==> config.mk <==
export PLATFORM = asap7
export DESIGN_NAME = cfa_raster_scanner
export DESIGN_NICKNAME = d
export VERILOG_FILES = /design/src/rtl/cfa_pkg.sv /design/src/rtl/cfa_phase_decode.sv /design/src/rtl/cfa_raster_scanner.sv
export SDC_FILE = /design/constraint.sdc
export NUM_CORES = 1
export LEC_CHECK = 0
export BUFFER_PORTS_ARGS = -buffer_cell BUFx2_ASAP7_75t_R
export CAP_MARGIN = 20
export CORE_MARGIN = 1.2
export CORE_UTILIZATION = 59
export CORNER = TC
export DETAILED_ROUTE_END_ITERATION = 12
export PLACE_DENSITY = 0.83
export RECOVER_POWER = 25
export SYNTH_ARGS = -nofsm -noshare
export SYNTH_HDL_FRONTEND = slang
export SYNTH_SLANG_ARGS = --single-unit
==> constraint.sdc <==
# times in ps, capacitances in fF
create_clock -name clk -period 598 [get_ports clk]
set_input_delay 89.7 -clock clk [delete_from_list [all_inputs] [get_ports clk]]
set_output_delay 89.7 -clock clk [all_outputs]
set_load 5 [all_outputs]
==> src/rtl/cfa_pkg.sv <==
//------------------------------------------------------------------------------
// cfa_pkg : shared types and helpers for the CFA raster scanner
// Rev 1.0
//------------------------------------------------------------------------------
`default_nettype none

package cfa_pkg;

  typedef enum logic [1:0] {
    SYM_R  = 2'd0,
    SYM_GR = 2'd1,
    SYM_GB = 2'd2,
    SYM_B  = 2'd3
  } cfa_sym_e;

  typedef enum logic [1:0] {
    PAT_RGGB = 2'd0,
    PAT_GRBG = 2'd1,
    PAT_GBRG = 2'd2,
    PAT_BGGR = 2'd3
  } cfa_pat_e;

  typedef enum logic [1:0] {
    ST_IDLE = 2'd0,
    ST_RUN  = 2'd1,
    ST_DONE = 2'd2
  } scan_state_e;

  function automatic int halo(input int filt);
    return filt / 2;
  endfunction

endpackage

`default_nettype wire

==> src/rtl/cfa_phase_decode.sv <==
//------------------------------------------------------------------------------
// cfa_phase_decode : row/col phase + pattern + mode -> CFA symbol (combinational)
// Rev 1.0
//------------------------------------------------------------------------------
`default_nettype none

module cfa_phase_decode
  import cfa_pkg::*;
(
  input  logic [1:0] i_row_lsb,
  input  logic [1:0] i_col_lsb,
  input  logic [1:0] i_pattern,
  input  logic       i_quad,
  output logic [1:0] o_symbol
);

  logic w_rb;
  logic w_cb;

  // Quad-Bayer repeats each colour over a 2x2 cell, so phase moves up one bit
  assign w_rb = i_quad ? i_row_lsb[1] : i_row_lsb[0];
  assign w_cb = i_quad ? i_col_lsb[1] : i_col_lsb[0];

  assign o_symbol = {w_rb ^ i_pattern[1], w_cb ^ i_pattern[0]};

endmodule

`default_nettype wire

==> src/rtl/cfa_raster_scanner.sv <==
//------------------------------------------------------------------------------
// cfa_raster_scanner : raster-order frame scanner emitting address, CFA symbols
//                      and border/SOF/EOL/EOF flags with valid/ready flow control
// Rev 1.0
//------------------------------------------------------------------------------
`default_nettype none

module cfa_raster_scanner
  import cfa_pkg::*;
#(
  parameter int ROW_W  = 11,
  parameter int COL_W  = 11,
  parameter int ADDR_W = 22,
  parameter int PPC    = 1,
  parameter int FILT   = 5
) (
  input  logic              clk,
  input  logic              rst,
  input  logic              start,
  input  logic              abort,
  input  logic [ROW_W-1:0]  rowMax,
  input  logic [COL_W-1:0]  colMax,
  input  logic [1:0]        patternSelect,
  input  logic              quadMode,
  input  logic              out_ready,
  output logic              out_valid,
  output logic [ADDR_W-1:0] address,
  output logic [ROW_W-1:0]  row,
  output logic [COL_W-1:0]  col,
  output logic [2*PPC-1:0]  bayerSymbol,
  output logic [PPC-1:0]    border,
  output logic              sof,
  output logic              eol,
  output logic              eof,
  output logic              busy,
  output logic              done,
  output logic              cfg_err
);

  localparam int HALO = halo(FILT);

  scan_state_e       r_state, w_state_n;
  logic [ROW_W-1:0]  r_row_max, w_row_max_n;
  logic [COL_W-1:0]  r_col_max, w_col_max_n;
  logic [1:0]        r_pat, w_pat_n;
  logic              r_quad, w_quad_n;

  logic              w_valid_n, w_done_n, w_cfg_err_n;
  logic [ROW_W-1:0]  w_row_n;
  logic [COL_W-1:0]  w_col_n;
  logic [ADDR_W-1:0] w_addr_n;
  logic              w_xfer, w_misaligned;
  logic [COL_W:0]    w_cm1;
  logic              w_sof_n, w_eol_n, w_eof_n, w_row_edge_n;
  logic [PPC-1:0]    w_border_n;
  logic [2*PPC-1:0]  w_sym_n;

  assign w_xfer       = out_valid && out_ready;
  assign w_cm1        = {1'b0, colMax} + (COL_W+1)'(1);
  assign w_misaligned = (w_cm1 % (COL_W+1)'(PPC)) != '0;

  always_comb begin
    w_state_n   = r_state;
    w_row_max_n = r_row_max;
    w_col_max_n = r_col_max;
    w_pat_n     = r_pat;
    w_quad_n    = r_quad;
    w_valid_n   = out_valid;
    w_row_n     = row;
    w_col_n     = col;
    w_addr_n    = address;
    w_done_n    = 1'b0;
    w_cfg_err_n = 1'b0;
    case (r_state)
      ST_IDLE: begin
        if (start) begin
          if (w_misaligned) begin
            w_cfg_err_n = 1'b1;
          end else begin
            w_row_max_n = rowMax;
            w_col_max_n = colMax;
            w_pat_n     = patternSelect;
            w_quad_n    = quadMode;
            w_state_n   = ST_RUN;
            w_valid_n   = 1'b1;
            w_row_n     = '0;
            w_col_n     = '0;
            w_addr_n    = '0;
          end
        end
      end
      ST_RUN: begin
        if (w_xfer) begin
          if (eof) begin
            w_valid_n = 1'b0;
            w_done_n  = 1'b1;
            w_state_n = ST_DONE;
          end else begin
            w_addr_n = address + ADDR_W'(PPC);
            if (eol) begin
              w_col_n = '0;
              w_row_n = row + ROW_W'(1);
            end else begin
              w_col_n = col + COL_W'(PPC);
            end
          end
        end
      end
      ST_DONE: w_state_n = ST_IDLE;
      default: w_state_n = ST_IDLE;
    endcase
    if (abort) begin
      w_state_n   = ST_IDLE;
      w_valid_n   = 1'b0;
      w_done_n    = 1'b0;
      w_cfg_err_n = 1'b0;
    end
  end

  // Flags are derived from the next position so every output leaves a flop
  assign w_sof_n      = (w_row_n == '0) && (w_col_n == '0);
  assign w_eol_n      = ({1'b0, w_col_n} + (COL_W+1)'(PPC-1)) == {1'b0, w_col_max_n};
  assign w_eof_n      = w_eol_n && (w_row_n == w_row_max_n);
  assign w_row_edge_n = ({1'b0, w_row_n} < (ROW_W+1)'(HALO)) ||
                        (({1'b0, w_row_n} + (ROW_W+1)'(HALO)) > {1'b0, w_row_max_n});

  generate
    for (genvar gi = 0; gi < PPC; gi++) begin : g_lane
      logic [COL_W:0] w_c;
      assign w_c = {1'b0, w_col_n} + (COL_W+1)'(gi);
      assign w_border_n[gi] = w_row_edge_n || (w_c < (COL_W+1)'(HALO)) ||
                              ((w_c + (COL_W+1)'(HALO)) > {1'b0, w_col_max_n});
      cfa_phase_decode u_dec (
        .i_row_lsb (w_row_n[1:0]),
        .i_col_lsb (w_c[1:0]),
        .i_pattern (w_pat_n),
        .i_quad    (w_quad_n),
        .o_symbol  (w_sym_n[2*gi+1:2*gi])
      );
    end
  endgenerate

  always_ff @(posedge clk) begin
    if (rst) begin
      r_state     <= ST_IDLE;
      r_row_max   <= '0;
      r_col_max   <= '0;
      r_pat       <= '0;
      r_quad      <= 1'b0;
      out_valid   <= 1'b0;
      address     <= '0;
      row         <= '0;
      col         <= '0;
      bayerSymbol <= '0;
      border      <= '0;
      sof         <= 1'b0;
      eol         <= 1'b0;
      eof         <= 1'b0;
      busy        <= 1'b0;
      done        <= 1'b0;
      cfg_err     <= 1'b0;
    end else begin
      r_state   <= w_state_n;
      r_row_max <= w_row_max_n;
      r_col_max <= w_col_max_n;
      r_pat     <= w_pat_n;
      r_quad    <= w_quad_n;
      out_valid <= w_valid_n;
      address   <= w_addr_n;
      row       <= w_row_n;
      col       <= w_col_n;
      sof       <= w_sof_n && w_valid_n;
      eol       <= w_eol_n && w_valid_n;
      eof       <= w_eof_n && w_valid_n;
      busy      <= (w_state_n != ST_IDLE);
      done      <= w_done_n;
      cfg_err   <= w_cfg_err_n;
      if (w_valid_n) begin
        bayerSymbol <= w_sym_n;
        border      <= w_border_n;
      end
    end
  end

endmodule

`default_nettype wire

==> asap7_excerpts/config.mk <==
# From asap7/config.mk (excerpt)
# The design's config.mk overrides what is set with ?=.
export DONT_USE_CELLS          = *x1p*_ASAP7* *xp*_ASAP7*
export DONT_USE_CELLS          += SDF* ICG*
export IO_PLACER_H             ?= M4
export IO_PLACER_V             ?= M5
export PLACE_DENSITY ?= 0.60
export MIN_ROUTING_LAYER       ?= M2
export MIN_CLK_ROUTING_LAYER   ?= M4
export MAX_ROUTING_LAYER       ?= M7
==> asap7_excerpts/tech.lef <==
# From asap7/lef/asap7_tech_1x_201209.lef (excerpt)
LAYER M1
  TYPE ROUTING ;
  DIRECTION VERTICAL ;
  PITCH 0.036 ;
  WIDTH 0.018 ;
END M1
LAYER M2
  TYPE ROUTING ;
  DIRECTION HORIZONTAL ;
  WIDTH 0.018 ;
  PITCH 0.045 0.036 ;
END M2
LAYER M3
  TYPE ROUTING ;
  DIRECTION VERTICAL ;
  PITCH 0.036 ;
  WIDTH 0.018 ;
END M3
LAYER M4
  TYPE ROUTING ;
  DIRECTION HORIZONTAL ;
  PITCH 0.048 ;
  WIDTH 0.024 ;
END M4
LAYER M5
  TYPE ROUTING ;
  DIRECTION VERTICAL ;
  PITCH 0.048 ;
  WIDTH 0.024 ;
END M5
LAYER M6
  TYPE ROUTING ;
  DIRECTION HORIZONTAL ;
  PITCH 0.064 ;
  WIDTH 0.032 ;
END M6
LAYER M7
  TYPE ROUTING ;
  DIRECTION VERTICAL ;
  PITCH 0.064 ;
  WIDTH 0.032 ;
  TYPE ROUTING ;
  DIRECTION VERTICAL ;
END M7
# From asap7/lef/asap7sc7p5t_28_R_1x_220121a.lef (excerpt)
SITE asap7sc7p5t
  CLASS CORE ;
  SIZE 0.054 BY 0.270 ;
END asap7sc7p5t
==> asap7_excerpts/setRC.tcl <==
# From asap7/setRC.tcl (excerpt)
# kohm/um and fF/um, for estimates until the routed wires are extracted.
set_layer_rc -layer M2 -resistance 4.62311E-02 -capacitance 1.84542E-01
set_layer_rc -layer M3 -resistance 3.63251E-02 -capacitance 1.53955E-01
set_layer_rc -layer M4 -resistance 2.03083E-02 -capacitance 1.89434E-01
set_layer_rc -layer M5 -resistance 1.93005E-02 -capacitance 1.71593E-01
set_layer_rc -layer M6 -resistance 1.18619E-02 -capacitance 1.76146E-01
set_layer_rc -layer M7 -resistance 1.25311E-02 -capacitance 1.47030E-01
set_wire_rc -signal -resistance 3.23151E-02 -capacitance 1.73323E-01
set_wire_rc -clock -resistance 5.13971E-02 -capacitance 1.44549E-01
==> asap7_excerpts/cells.lib <==
/* An excerpt, not the whole library; the values are those that the flow read. It holds, for a
   selection of cell families, the type with the most instances after synthesis (run 1). It also
   covers part of the worst setup path after synthesis (run 1). Some of that path's arcs have their
   delay table, with only the index points near the path's slews and loads. Of an arc's conditions,
   only those that set its delay on the path are kept. The other tables are samples, cut to their
   first index points. All files have the units and conditions of the first. Other cells, attributes
   and tables are omitted. */
/* asap7/lib/NLDM/asap7sc7p5t_AO_RVT_TT_nldm_211120.lib.gz */
library (asap7sc7p5t_AO_RVT_TT_nldm_211120) {
  delay_model : table_lookup;
  capacitive_load_unit (1,ff);
  leakage_power_unit : "1pW";
  time_unit : "1ps";
  voltage_unit : "1V";
  input_threshold_pct_fall : 50;
  input_threshold_pct_rise : 50;
  nom_temperature : 25;
  nom_voltage : 0.7;
  output_threshold_pct_fall : 50;
  output_threshold_pct_rise : 50;
  slew_lower_threshold_pct_fall : 10;
  slew_lower_threshold_pct_rise : 10;
  slew_upper_threshold_pct_fall : 90;
  slew_upper_threshold_pct_rise : 90;
  operating_conditions (PVT_0P7V_25C) {
    process : 1;
    temperature : 25;
    voltage : 0.7;
  }
  lu_table_template (delay_template_7x7_x1) {
    variable_1 : input_net_transition;
    variable_2 : total_output_net_capacitance;
  }
  power_lut_template (power_template_7x7_x1) {
    variable_1 : input_transition_time;
    variable_2 : total_output_net_capacitance;
  }
  cell (AO21x1_ASAP7_75t_R) {
    area : 0.08748;
    leakage_power () {
      value : 121.333;
    }
    pin (Y) {
      direction : output;
      function : "(A1 * A2) + (B)";
      internal_power () {
        related_pin : "B";
        when : "(!A1 * !A2)";
        rise_power (power_template_7x7_x1) {
          index_1 ("5, 10");
          index_2 ("0.72, 1.44, 2.88");
          values ( \
            "0.101072, 0.105126, 0.108445", \
            "0.096912, 0.100737, 0.104178" \
          );
        }
      }
    }
    pin (A1) {
      direction : input;
      capacitance : 0.556025;
    }
    pin (A2) {
      direction : input;
      capacitance : 0.57002;
    }
    pin (B) {
      direction : input;
      capacitance : 0.570737;
    }
  }
  cell (AO22x1_ASAP7_75t_R) {
    area : 0.13122;
    pin (Y) {
      direction : output;
      function : "(A1 * A2) + (B1 * B2)";
      timing () {
        related_pin : "A2";
        timing_sense : positive_unate;
        timing_type : combinational;
        when : "(A1 * !B1 * B2)";
        cell_fall (delay_template_7x7_x1) {
          index_1 ("10, 20");
          index_2 ("0.72, 1.44, 2.88");
          values ( \
            "25.9338, 29.2303, 34.7925", \
            "28.4602, 31.7514, 37.3044" \
          );
        }
      }
    }
    pin (A1) {
      direction : input;
      capacitance : 0.373286;
    }
    pin (A2) {
      direction : input;
      capacitance : 0.408576;
    }
    pin (B1) {
      direction : input;
      capacitance : 0.396932;
    }
    pin (B2) {
      direction : input;
      capacitance : 0.423442;
    }
  }
  cell (AOI211x1_ASAP7_75t_R) {
    area : 0.17496;
    pin (Y) {
      direction : output;
      function : "(!A1 * !B * !C) + (!A2 * !B * !C)";
      timing () {
        related_pin : "A1";
        timing_sense : negative_unate;
        timing_type : combinational;
        cell_fall (delay_template_7x7_x1) {
          index_1 ("10, 20, 40");
          index_2 ("1.44, 2.88, 5.76");
          values ( \
            "19.7768, 28.1472, 44.5966", \
            "22.1262, 30.5335, 47.0603", \
            "26.6168, 35.3856, 51.9213" \
          );
        }
      }
    }
    pin (A1) {
      direction : input;
      capacitance : 0.821352;
    }
    pin (A2) {
      direction : input;
      capacitance : 0.905058;
    }
    pin (B) {
      direction : input;
      capacitance : 0.880672;
    }
    pin (C) {
      direction : input;
      capacitance : 0.96419;
    }
  }
}
/* asap7/lib/NLDM/asap7sc7p5t_INVBUF_RVT_TT_nldm_220122.lib.gz */
library (asap7sc7p5t_INVBUF_RVT_TT_nldm_211120) {
  lu_table_template (delay_template_7x7_x1) {
    variable_1 : input_net_transition;
    variable_2 : total_output_net_capacitance;
  }
  cell (BUFx2_ASAP7_75t_R) {
    area : 0.0729;
    pin (Y) {
      direction : output;
      function : "A";
      timing () {
        related_pin : "A";
        timing_sense : positive_unate;
        timing_type : combinational;
        cell_rise (delay_template_7x7_x1) {
          index_1 ("5, 10");
          index_2 ("2.88, 5.76");
          values ( \
            "20.4947, 26.5415", \
            "22.2233, 28.3809" \
          );
        }
      }
    }
    pin (A) {
      direction : input;
      capacitance : 0.534279;
    }
  }
  cell (INVx1_ASAP7_75t_R) {
    area : 0.04374;
    leakage_power () {
      value : 51.1588;
    }
    pin (Y) {
      direction : output;
      function : "!A";
    }
    pin (A) {
      direction : input;
      capacitance : 0.619928;
    }
  }
}
/* asap7/lib/NLDM/asap7sc7p5t_OA_RVT_TT_nldm_211120.lib.gz */
library (asap7sc7p5t_OA_RVT_TT_nldm_211120) {
  lu_table_template (delay_template_7x7_x1) {
    variable_1 : input_net_transition;
    variable_2 : total_output_net_capacitance;
  }
  cell (OA221x2_ASAP7_75t_R) {
    area : 0.23328;
    pin (Y) {
      direction : output;
      function : "(A1 * B1 * C) + (A1 * B2 * C) + (A2 * B1 * C) + (A2 * B2 * C)";
      timing () {
        related_pin : "A2";
        timing_sense : positive_unate;
        timing_type : combinational;
        when : "(!A1 * B1 * B2 * C)";
        cell_fall (delay_template_7x7_x1) {
          index_1 ("10, 20");
          index_2 ("1.44, 2.88, 5.76");
          values ( \
            "37.7517, 41.6541, 47.8925", \
            "40.5661, 44.47, 50.7139" \
          );
        }
      }
    }
    pin (A1) {
      direction : input;
      capacitance : 0.866054;
    }
    pin (A2) {
      direction : input;
      capacitance : 0.928107;
    }
    pin (B1) {
      direction : input;
      capacitance : 0.847594;
    }
    pin (B2) {
      direction : input;
      capacitance : 0.912555;
    }
    pin (C) {
      direction : input;
      capacitance : 0.898124;
    }
  }
}
/* asap7/lib/NLDM/asap7sc7p5t_SEQ_RVT_TT_nldm_220123.lib */
library (asap7sc7p5t_SEQ_RVT_TT_nldm_220123) {
  power_lut_template (passive_power_template_7x1) {
    variable_1 : input_transition_time;
  }
  cell (DFFHQNx1_ASAP7_75t_R) {
    area : 0.2916;
    leakage_power () {
      value : 229.737;
    }
    pin (QN) {
      direction : output;
      function : "IQN";
    }
    pin (CLK) {
      direction : input;
      capacitance : 0.474736;
      internal_power () {
        when : "(!D * !QN)";
        fall_power (passive_power_template_7x1) {
          index_1 ("5, 10, 20");
          values ( \
            "0.573837, 0.570405, 0.564506" \
          );
        }
      }
    }
    pin (D) {
      direction : input;
      capacitance : 0.558822;
    }
    ff (IQN,IQNN) {
      clocked_on : "CLK";
      next_state : "!D";
    }
  }
}
/* asap7/lib/NLDM/asap7sc7p5t_SIMPLE_RVT_TT_nldm_211120.lib.gz */
library (asap7sc7p5t_SIMPLE_RVT_TT_nldm_211120) {
  lu_table_template (delay_template_7x7_x1) {
    variable_1 : input_net_transition;
    variable_2 : total_output_net_capacitance;
  }
  cell (AND4x1_ASAP7_75t_R) {
    area : 0.10206;
    pin (Y) {
      direction : output;
      function : "(A * B * C * D)";
      timing () {
        related_pin : "D";
        timing_sense : positive_unate;
        timing_type : combinational;
        cell_rise (delay_template_7x7_x1) {
          index_1 ("20, 40");
          index_2 ("1.44, 2.88");
          values ( \
            "36.2086, 43.1849", \
            "38.8643, 45.865" \
          );
        }
      }
    }
    pin (A) {
      direction : input;
      capacitance : 0.59462;
    }
    pin (B) {
      direction : input;
      capacitance : 0.552521;
    }
    pin (C) {
      direction : input;
      capacitance : 0.549304;
    }
    pin (D) {
      direction : input;
      capacitance : 0.567779;
    }
  }
  cell (OR4x1_ASAP7_75t_R) {
    area : 0.10206;
    pin (Y) {
      direction : output;
      function : "(A) + (B) + (C) + (D)";
      timing () {
        related_pin : "D";
        timing_sense : positive_unate;
        timing_type : combinational;
        cell_fall (delay_template_7x7_x1) {
          index_1 ("40, 80");
          index_2 ("0.72, 1.44, 2.88");
          values ( \
            "42.9612, 47.0284, 53.5922", \
            "47.8582, 52.0525, 58.8766" \
          );
        }
      }
    }
    pin (A) {
      direction : input;
      capacitance : 0.596175;
    }
    pin (B) {
      direction : input;
      capacitance : 0.551855;
    }
    pin (C) {
      direction : input;
      capacitance : 0.547777;
    }
    pin (D) {
      direction : input;
      capacitance : 0.567232;
    }
  }
  cell (XNOR2x2_ASAP7_75t_R) {
    area : 0.16038;
    pin (Y) {
      direction : output;
      function : "(A * B) + (!A * !B)";
      timing () {
        related_pin : "B";
        timing_sense : negative_unate;
        timing_type : combinational;
        when : "!A";
        cell_rise (delay_template_7x7_x1) {
          index_1 ("40, 80, 160");
          index_2 ("1.44, 2.88");
          values ( \
            "37.669, 40.9712", \
            "44.5061, 47.8157", \
            "53.7529, 57.0743" \
          );
        }
      }
    }
    pin (A) {
      direction : input;
      capacitance : 0.972655;
    }
    pin (B) {
      direction : input;
      capacitance : 0.940348;
    }
  }
}
# Cells and area after synthesis (run 1), for the excerpt's cell types
[synth_cells_by_type] cell_type="DFFHQNx1" count=80 area_um2=23.328
[synth_cells_by_type] cell_type="INVx1" count=66 area_um2=2.887
[synth_cells_by_type] cell_type="AO21x1" count=64 area_um2=5.599
[synth_cells_by_type] cell_type="XNOR2x2" count=31 area_um2=4.972
[synth_cells_by_type] cell_type="BUFx2" count=26 area_um2=1.895
[synth_cells_by_type] cell_type="OR4x1" count=23 area_um2=2.347
[synth_cells_by_type] cell_type="AND4x1" count=18 area_um2=1.837
[synth_cells_by_type] cell_type="OA221x2" count=3 area_um2=0.700
[synth_cells_by_type] cell_type="AOI211x1" count=2 area_um2=0.350
[synth_cells_by_type] cell_type="AO22x1" count=2 area_um2=0.262
[synth_cells_by_type] cell_type="other types (34)" count=351 area_um2=36.100
[synth_cells_by_type] cell_type="total" count=666 area_um2=80.277

# Slew, load and delay along the worst setup path after synthesis (run 1)
# OpenSTA, ideal clock, no wires.
[synth_path_start] path_type="in2reg" input_arrival_ps=89.7
[synth_path_arcs] cell_type="BUFx2" arc="A->Y" edges="rise->rise" input_slew_ps=0.0 output_load_fF=5.17 cell_delay_ps=23.5
[synth_path_arcs] cell_type="AND4x1" arc="D->Y" edges="rise->rise" input_slew_ps=26.4 output_load_fF=1.87 cell_delay_ps=39.2
[synth_path_arcs] cell_type="AO221x1" arc="A1->Y" edges="rise->rise" input_slew_ps=25.3 output_load_fF=2.94 cell_delay_ps=42.9
[synth_path_arcs] cell_type="AOI211x1" arc="A1->Y" edges="rise->fall" input_slew_ps=32.3 output_load_fF=5.37 cell_delay_ps=47.8
[synth_path_arcs] cell_type="XNOR2x2" arc="B->Y" edges="fall->rise" input_slew_ps=77.8 output_load_fF=2.37 cell_delay_ps=46.3
[synth_path_arcs] cell_type="AOI221x1" arc="A2->Y" edges="rise->fall" input_slew_ps=18.1 output_load_fF=3.23 cell_delay_ps=33.5
[synth_path_arcs] cell_type="OR4x1" arc="D->Y" edges="fall->fall" input_slew_ps=56.0 output_load_fF=0.90 cell_delay_ps=45.9
[synth_path_arcs] cell_type="OA221x2" arc="C->Y" edges="fall->fall" input_slew_ps=15.8 output_load_fF=1.64 cell_delay_ps=29.0
[synth_path_arcs] cell_type="AO21x1" arc="A1->Y" edges="fall->fall" input_slew_ps=14.4 output_load_fF=0.91 cell_delay_ps=23.4
[synth_path_arcs] cell_type="OA221x2" arc="A2->Y" edges="fall->fall" input_slew_ps=11.3 output_load_fF=1.91 cell_delay_ps=39.4
[synth_path_arcs] cell_type="AO22x1" arc="A2->Y" edges="fall->fall" input_slew_ps=15.3 output_load_fF=0.39 cell_delay_ps=25.8
[synth_path_arcs] cell_type="OA211x2" arc="B->Y" edges="fall->fall" input_slew_ps=9.2 output_load_fF=0.84 cell_delay_ps=34.9
[synth_path_arcs] cell_type="OA221x2" arc="B1->Y" edges="fall->fall" input_slew_ps=13.5 output_load_fF=0.56 cell_delay_ps=31.2
[synth_capture] arrival_time_ps=552.3 t_required_ps=591.7 setup_slack_ps=39.4

==> reports/results.ini, run 1 <==
[cts]
cts_buffers = 9
cts_setup_buffers = 0
clock_latency_ps = 66
ctsHtreeMaxLevel = 3
clkTransAtPathRegs_ps = 25
clockBufferDepth = 2
cts.sinks = 80
cts_hold_buf = 0
cts_tree = done
post_cts_resized = 0
cts-root-buf = BUFx4

[run_status]
status = complete, no violations

[floorplanning]
dieWidth_um = 14.1
row_count = 42
die-area_um2 = 198
core-area_um2 = 132
ios = 84
die_h_um = 14.1
start_util_pct = 61.0

[detailed_routing]
num_vias = 6422
vias_per_cell = 7.70
drtAntennaViolNets = 0
drt_first_iter_violations = 151
wirelength_mm = 1.73
drc = 0
firstDrtPassIters = 4
wl_per_cell_um = 2.07

[placement]
place_inst = 818
dpl.hpwl_mm = 1.33
io_buffers = 82
placed_area_um2 = 87.8
gp_congestion = 0.635

[critical_path]
rr_worst_depth = 12
startpoint_type = flop
critical_path_class = reg -> reg
cp_max_fo = 18
reg2reg_from = r_state[1]
required_ps = 660
timing.rr.end = border
reg2reg_setup_slack_ps = 28
critPathCaptureType = flop
startpoint = r_state[1]
cp.arrival_ps = 631

[synthesis]
post-synth-top-count-cell = DFFHQNx1
synth_commonest_cells = DFFHQNx1, INVx1, AO21x1
synthArstFlopShare_pct = 0
yosysSeqAreaShare_pct = 29.1
synth_seq_cells = 80
syn_inst = 666
yosys.area.top_type = DFFHQNx1
ys_types = 44
syn_area_um2 = 80.3
ys.flop_type = DFFHQNx1
yosysWarnings = 1
avgSynthCellArea_um2 = 0.121
synth_top_cell_area_share_pct = 29.1
synth_nets = 696
netlist_top_cells_area = DFFHQNx1, AO21x1, XNOR2x2

[final_layout]
syn_to_final_growth_pct = 11.8
drive_above_1_share_pct = 34.4
nNetsFinal = 775
fin_area_um2 = 89.8
num_antenna_cells = 0
fin_cells = 834

[timing]
rsz0062_at_grt = no
slew_viol_final = 0
setup-violations-final = 0
slew_headroom_pct = 46.9
period_needed_ps = 570
fin_crit_sh_pct = 95.3
tightest_slew_ps = 170
fmaxAchievable_ghz = 1.76
clock_skew_ps = 4.64
hold_viol_final = 0
tns_ps = 0

[job]
maxCapViolCount = 0

[global_routing]
grt_pass1_wl_mm = 2.77
globalRouteOverflowTotal = 0
grt_pass1_vias = 5916
grt_max_degree = 36
grt_util_all_layers_pct = 10.8

[hold_path]
min_to = done
hold_depth = 2
hp-start = out_ready
hold_class = in -> reg

[pwr]
ir_drop_mv = 1.70
p_leak_nw = 83.8
power_density_nw_per_um2 = 3910

[layer usage]
layer | part of all wire (%) | wire (um) | vias up | global-route usage, %
M5 | 2.9 | 50 | 0 | 3.39
M6 | 0 | 0 | 0 | 0
M2 | 38 | 655 | 3398 | 25.2
M4 | 13 | 217 | 62 | 3.04
M1 | - | - | 2490 | -
M3 | 47 | 807 | 472 | 21.0
M7 | 0 | 0 | - | 0
[worst max-delay path, stage by stage (launching register included)]
cell and delay (ps):
DFFHQNx1 91, AND3x1 53, BUFx2 60, AOI211x1 38
XNOR2x2 42, AOI221x1 39, OR4x1 49, OA221x2 30
AO21x1 24, OA221x2 40, AO22x1 27, OA211x2 36
OA221x2 32
[layout make-up]
class / instances / area (um2)
clock buffers: 14 / 1.95
clock inverters: 2 / 0.175
fillers: 675 / 41.9
inverters: 71 / 3.21
multi-input cells: 484 / 51.3
flip-flops and latches: 80 / 23.3
well taps: 84 / 2.45
tie cells: 1 / 0.0437
repair buffers: 98 / 7.35
[metrics by stage]
step | power [mW] | utilization (%) | setup slack [ps] | hold slack, ps
after CTS | 0.352 | 68.3 | 45.0 | 48.4
after detailed placement | 0.236 | 66.7 | 20.7 | 57.5
after global routing | 0.359 | 68.2 | 13.4 | 46.5
final | 0.351 | 68.2 | 28.3 | 50.0
after global placement | 0.235 | 66.7 | 30.4 | 56.3
after floorplan | 0.227 | - | 39.4 | 54.7
[how the worst max path moves through the flow]
stage / to / slack [ps] / cells after the start
detailed placement: border / 21 / 14
CTS: border / 45 / 13
global route: border / 13 / 12
finish: border / 28 / 12
floorplan: border / 39 / 13
global placement: border / 30 / 14
[placed cells by master, fill, tap and decap left out, types with 14 or more instances in the layout]
cell type  instances
NOR2x1            56
AND3x1            33
BUFx3             14
OR3x1             34
AND2x2            55
BUFx2             85
AND4x1            18
DFFHQNx1          80
OAI21x1           14
AOI21x1           18
XNOR2x2           31
NAND2x1           37
INVx1             68
OR4x1             23
AO21x1            64
[power by group]
part	internal [mW]	leakage, nW	switching [mW]
logic	0.0293	63.3	0.0357
clock network	0.0640	2.81	0.0571
registers	0.162	17.7	0.00231
total	0.256	83.8	0.0951
[flip-flops by register name, summed over array words and instances, names as in the netlist, 2 cells and up]
name / cells
address: 22
bayerSymbol: 2
col: 11
r_col_max: 11
r_pat: 2
r_row_max: 11
r_state: 2
row: 11
[kinds of logic (layout without fill, tap and decap cells)]
family	after synthesis	after routing	share of synthesized area, %
xor+xnor	37	37	7.39
fa+ha+maj	3	3	0.490
compound gates	148	148	21.3
flops	80	80	29.1
simple gates	296	296	34.7
other cells	1	1	0.0545
buf+inv	101	185	7.03
Power figures use the tool's default switching activity.
==> run 2: changes to the inputs <==
--- a/config.mk
+++ b/config.mk
@@ -8,10 +8,11 @@
 export BUFFER_PORTS_ARGS = -buffer_cell BUFx2_ASAP7_75t_R
 export CAP_MARGIN = 20
 export CORE_MARGIN = 1.2
-export CORE_UTILIZATION = 59
+export CORE_UTILIZATION = 60
 export CORNER = TC
+export CTS_BUF_LIST = BUFx8_ASAP7_75t_R
 export DETAILED_ROUTE_END_ITERATION = 12
-export PLACE_DENSITY = 0.83
+export PLACE_DENSITY = 0.84
 export RECOVER_POWER = 25
 export SYNTH_ARGS = -nofsm -noshare
 export SYNTH_HDL_FRONTEND = slang
==> reports/results.ini, run 2 (synthesis gave the netlist of run 1 again) <==
[run_status]
status = complete, no violations

[final_layout]
post-route-util_pct = 68.8
largest_register = address
num_antenna_cells = 0
drive_above_1_share_pct = 34.2
final_cell_mix = BUFx2, DFFHQNx1, INVx1, AO21x1, NOR2x1
largest_reg_flops = 22
n_fill_cell = 690
nNetsFinal = 773
fin_area_um2 = 89.8
syn_to_final_growth_pct = 11.8
final_common_cell = BUFx2

[pwr]
p_leak_nw = 83.5
power_density_nw_per_um2 = 3950
ir_drop_mv = 1.97

[global_routing]
grt_pass1_vias = 5891
use_m2_pct = 25.5
m4_usage_pct = 2.58
grt_pass1_wl_mm = 2.75
m3_usage_pct = 21.0
grt_util_all_layers_pct = 10.8
globalRouteOverflowTotal = 0
grt_max_degree = 36
top_usage_layer = M2

[cts]
cts.sinks = 80
post_cts_resized = 0
cts_tree = done
clockBufferDepth = 2
cts_hold_buf = 0
ctsHtreeMaxLevel = 3
cts_setup_buffers = 0
cts-root-buf = BUFx8
cts_buffers = 9
clock_latency_ps = 54
clkTransAtPathRegs_ps = 16

[detailed_routing]
num_vias = 6359
drtAntennaViolNets = 0
drc = 0
vias_per_cell = 7.64
wl_per_cell_um = 2.07
wirelength_mm = 1.73
firstDrtPassIters = 4
drt_first_iter_violations = 147

[timing]
slew_headroom_pct = 62.3
fmaxAchievable_ghz = 1.75
hold_viol_final = 0
rsz0062_at_grt = no
fin_crit_sh_pct = 95.4
period_needed_ps = 571
setup-violations-final = 0
clock_skew_ps = 3.14
slew_viol_final = 0
tns_ps = 0
tightest_slew_ps = 121

[floorplanning]
core-area_um2 = 130
die-area_um2 = 195
dieWidth_um = 14.0
die_h_um = 14.0
row_count = 42
ios = 84
start_util_pct = 61.5

[critical_path]
crit_path_cell_trace = INVx1 -> OAI21x1 -> AO31x2 -> AOI21x1 -> OR5x1 -> OR3x1 -> OR2x2 -> OR2x2 -> OA211x2 -> OA211x2 -> OR3x1 -> OA221x2
cp.arrival_ps = 620
required_ps = 647
slowest_delay_ps = 80
critical_path_class = reg -> reg
slowest_stage = DFFHQNx1
path_buf_inv = 1
cp_max_fo = 10
startpoint_type = flop
critPathTopFamily = compound AO/OA/AOI/OAI gates
critPathCaptureType = flop

[hold_path]
hold_class = in -> reg

[placement]
gp_congestion = 0.573
dpl.hpwl_mm = 1.31
placed_area_um2 = 87.6
io_buffers = 82

[job]
maxCapViolCount = 0

-- run 2: path summary, 6_finish.rpt --
path                       to  cells after the start  slack, ps   startpoint
setup / recovery       border                     12         27   r_state[0]
hold / removal      out_valid                      2         56          rst
setup reg to reg       border                     12         27   r_state[0]
hold reg to reg   address[17]                      1         58  address[17]
-- run 2: cell type report --
cell class	instances	area, um2	share of cell area [%]
multi-input combinational	484	51.3	57.1
sequential	80	23.3	26.0
timing repair buffer	96	7.17	7.99
inverter	71	3.21	3.57
tap	84	2.45	2.73
clock buffer	11	1.92	2.14
clock inverter	5	0.365	0.406
tie	1	0.0437	0.0487
-- run 2: layer usage --
metal  vias up  wire (um)
M5           0         51
M1        2486          -
M6           0          0
M7           -          0
M3         441        812
M4          52        195
M2        3380        666
-- run 2: worst reg2reg max path, delay by kind of cell, from the launching register on --
kind | cells | stage delay (ps)
AO/OA/AOI/OAI | 6 | 242
buffers and inverters | 1 | 38
flip-flops | 1 | 80
AND/OR/NAND/NOR | 5 | 206
-- run 2: power by group --
group / leakage, nW / switching, mW / internal, mW / total (mW)
combinational: 62.8 / 0.0356 / 0.0295 / 0.0651
sequential: 17.7 / 0.00237 / 0.164 / 0.166
clock: 3.01 / 0.0575 / 0.0654 / 0.123
-- run 2: through the flow --
step / setup WS, ps / hold slack [ps] / total power, mW / std cells
2_1_floorplan: 39.4 / 54.7 / 0.227 / 666
3_5_place_dp: 15.8 / 58.5 / 0.236 / 816
6_report: 27.3 / 55.5 / 0.354 / 832
4_1_cts: 40.7 / 54.4 / 0.356 / 832
3_3_place_gp: 22.7 / 56.3 / 0.235 / 816
5_1_grt: 16.1 / 53.7 / 0.362 / 832
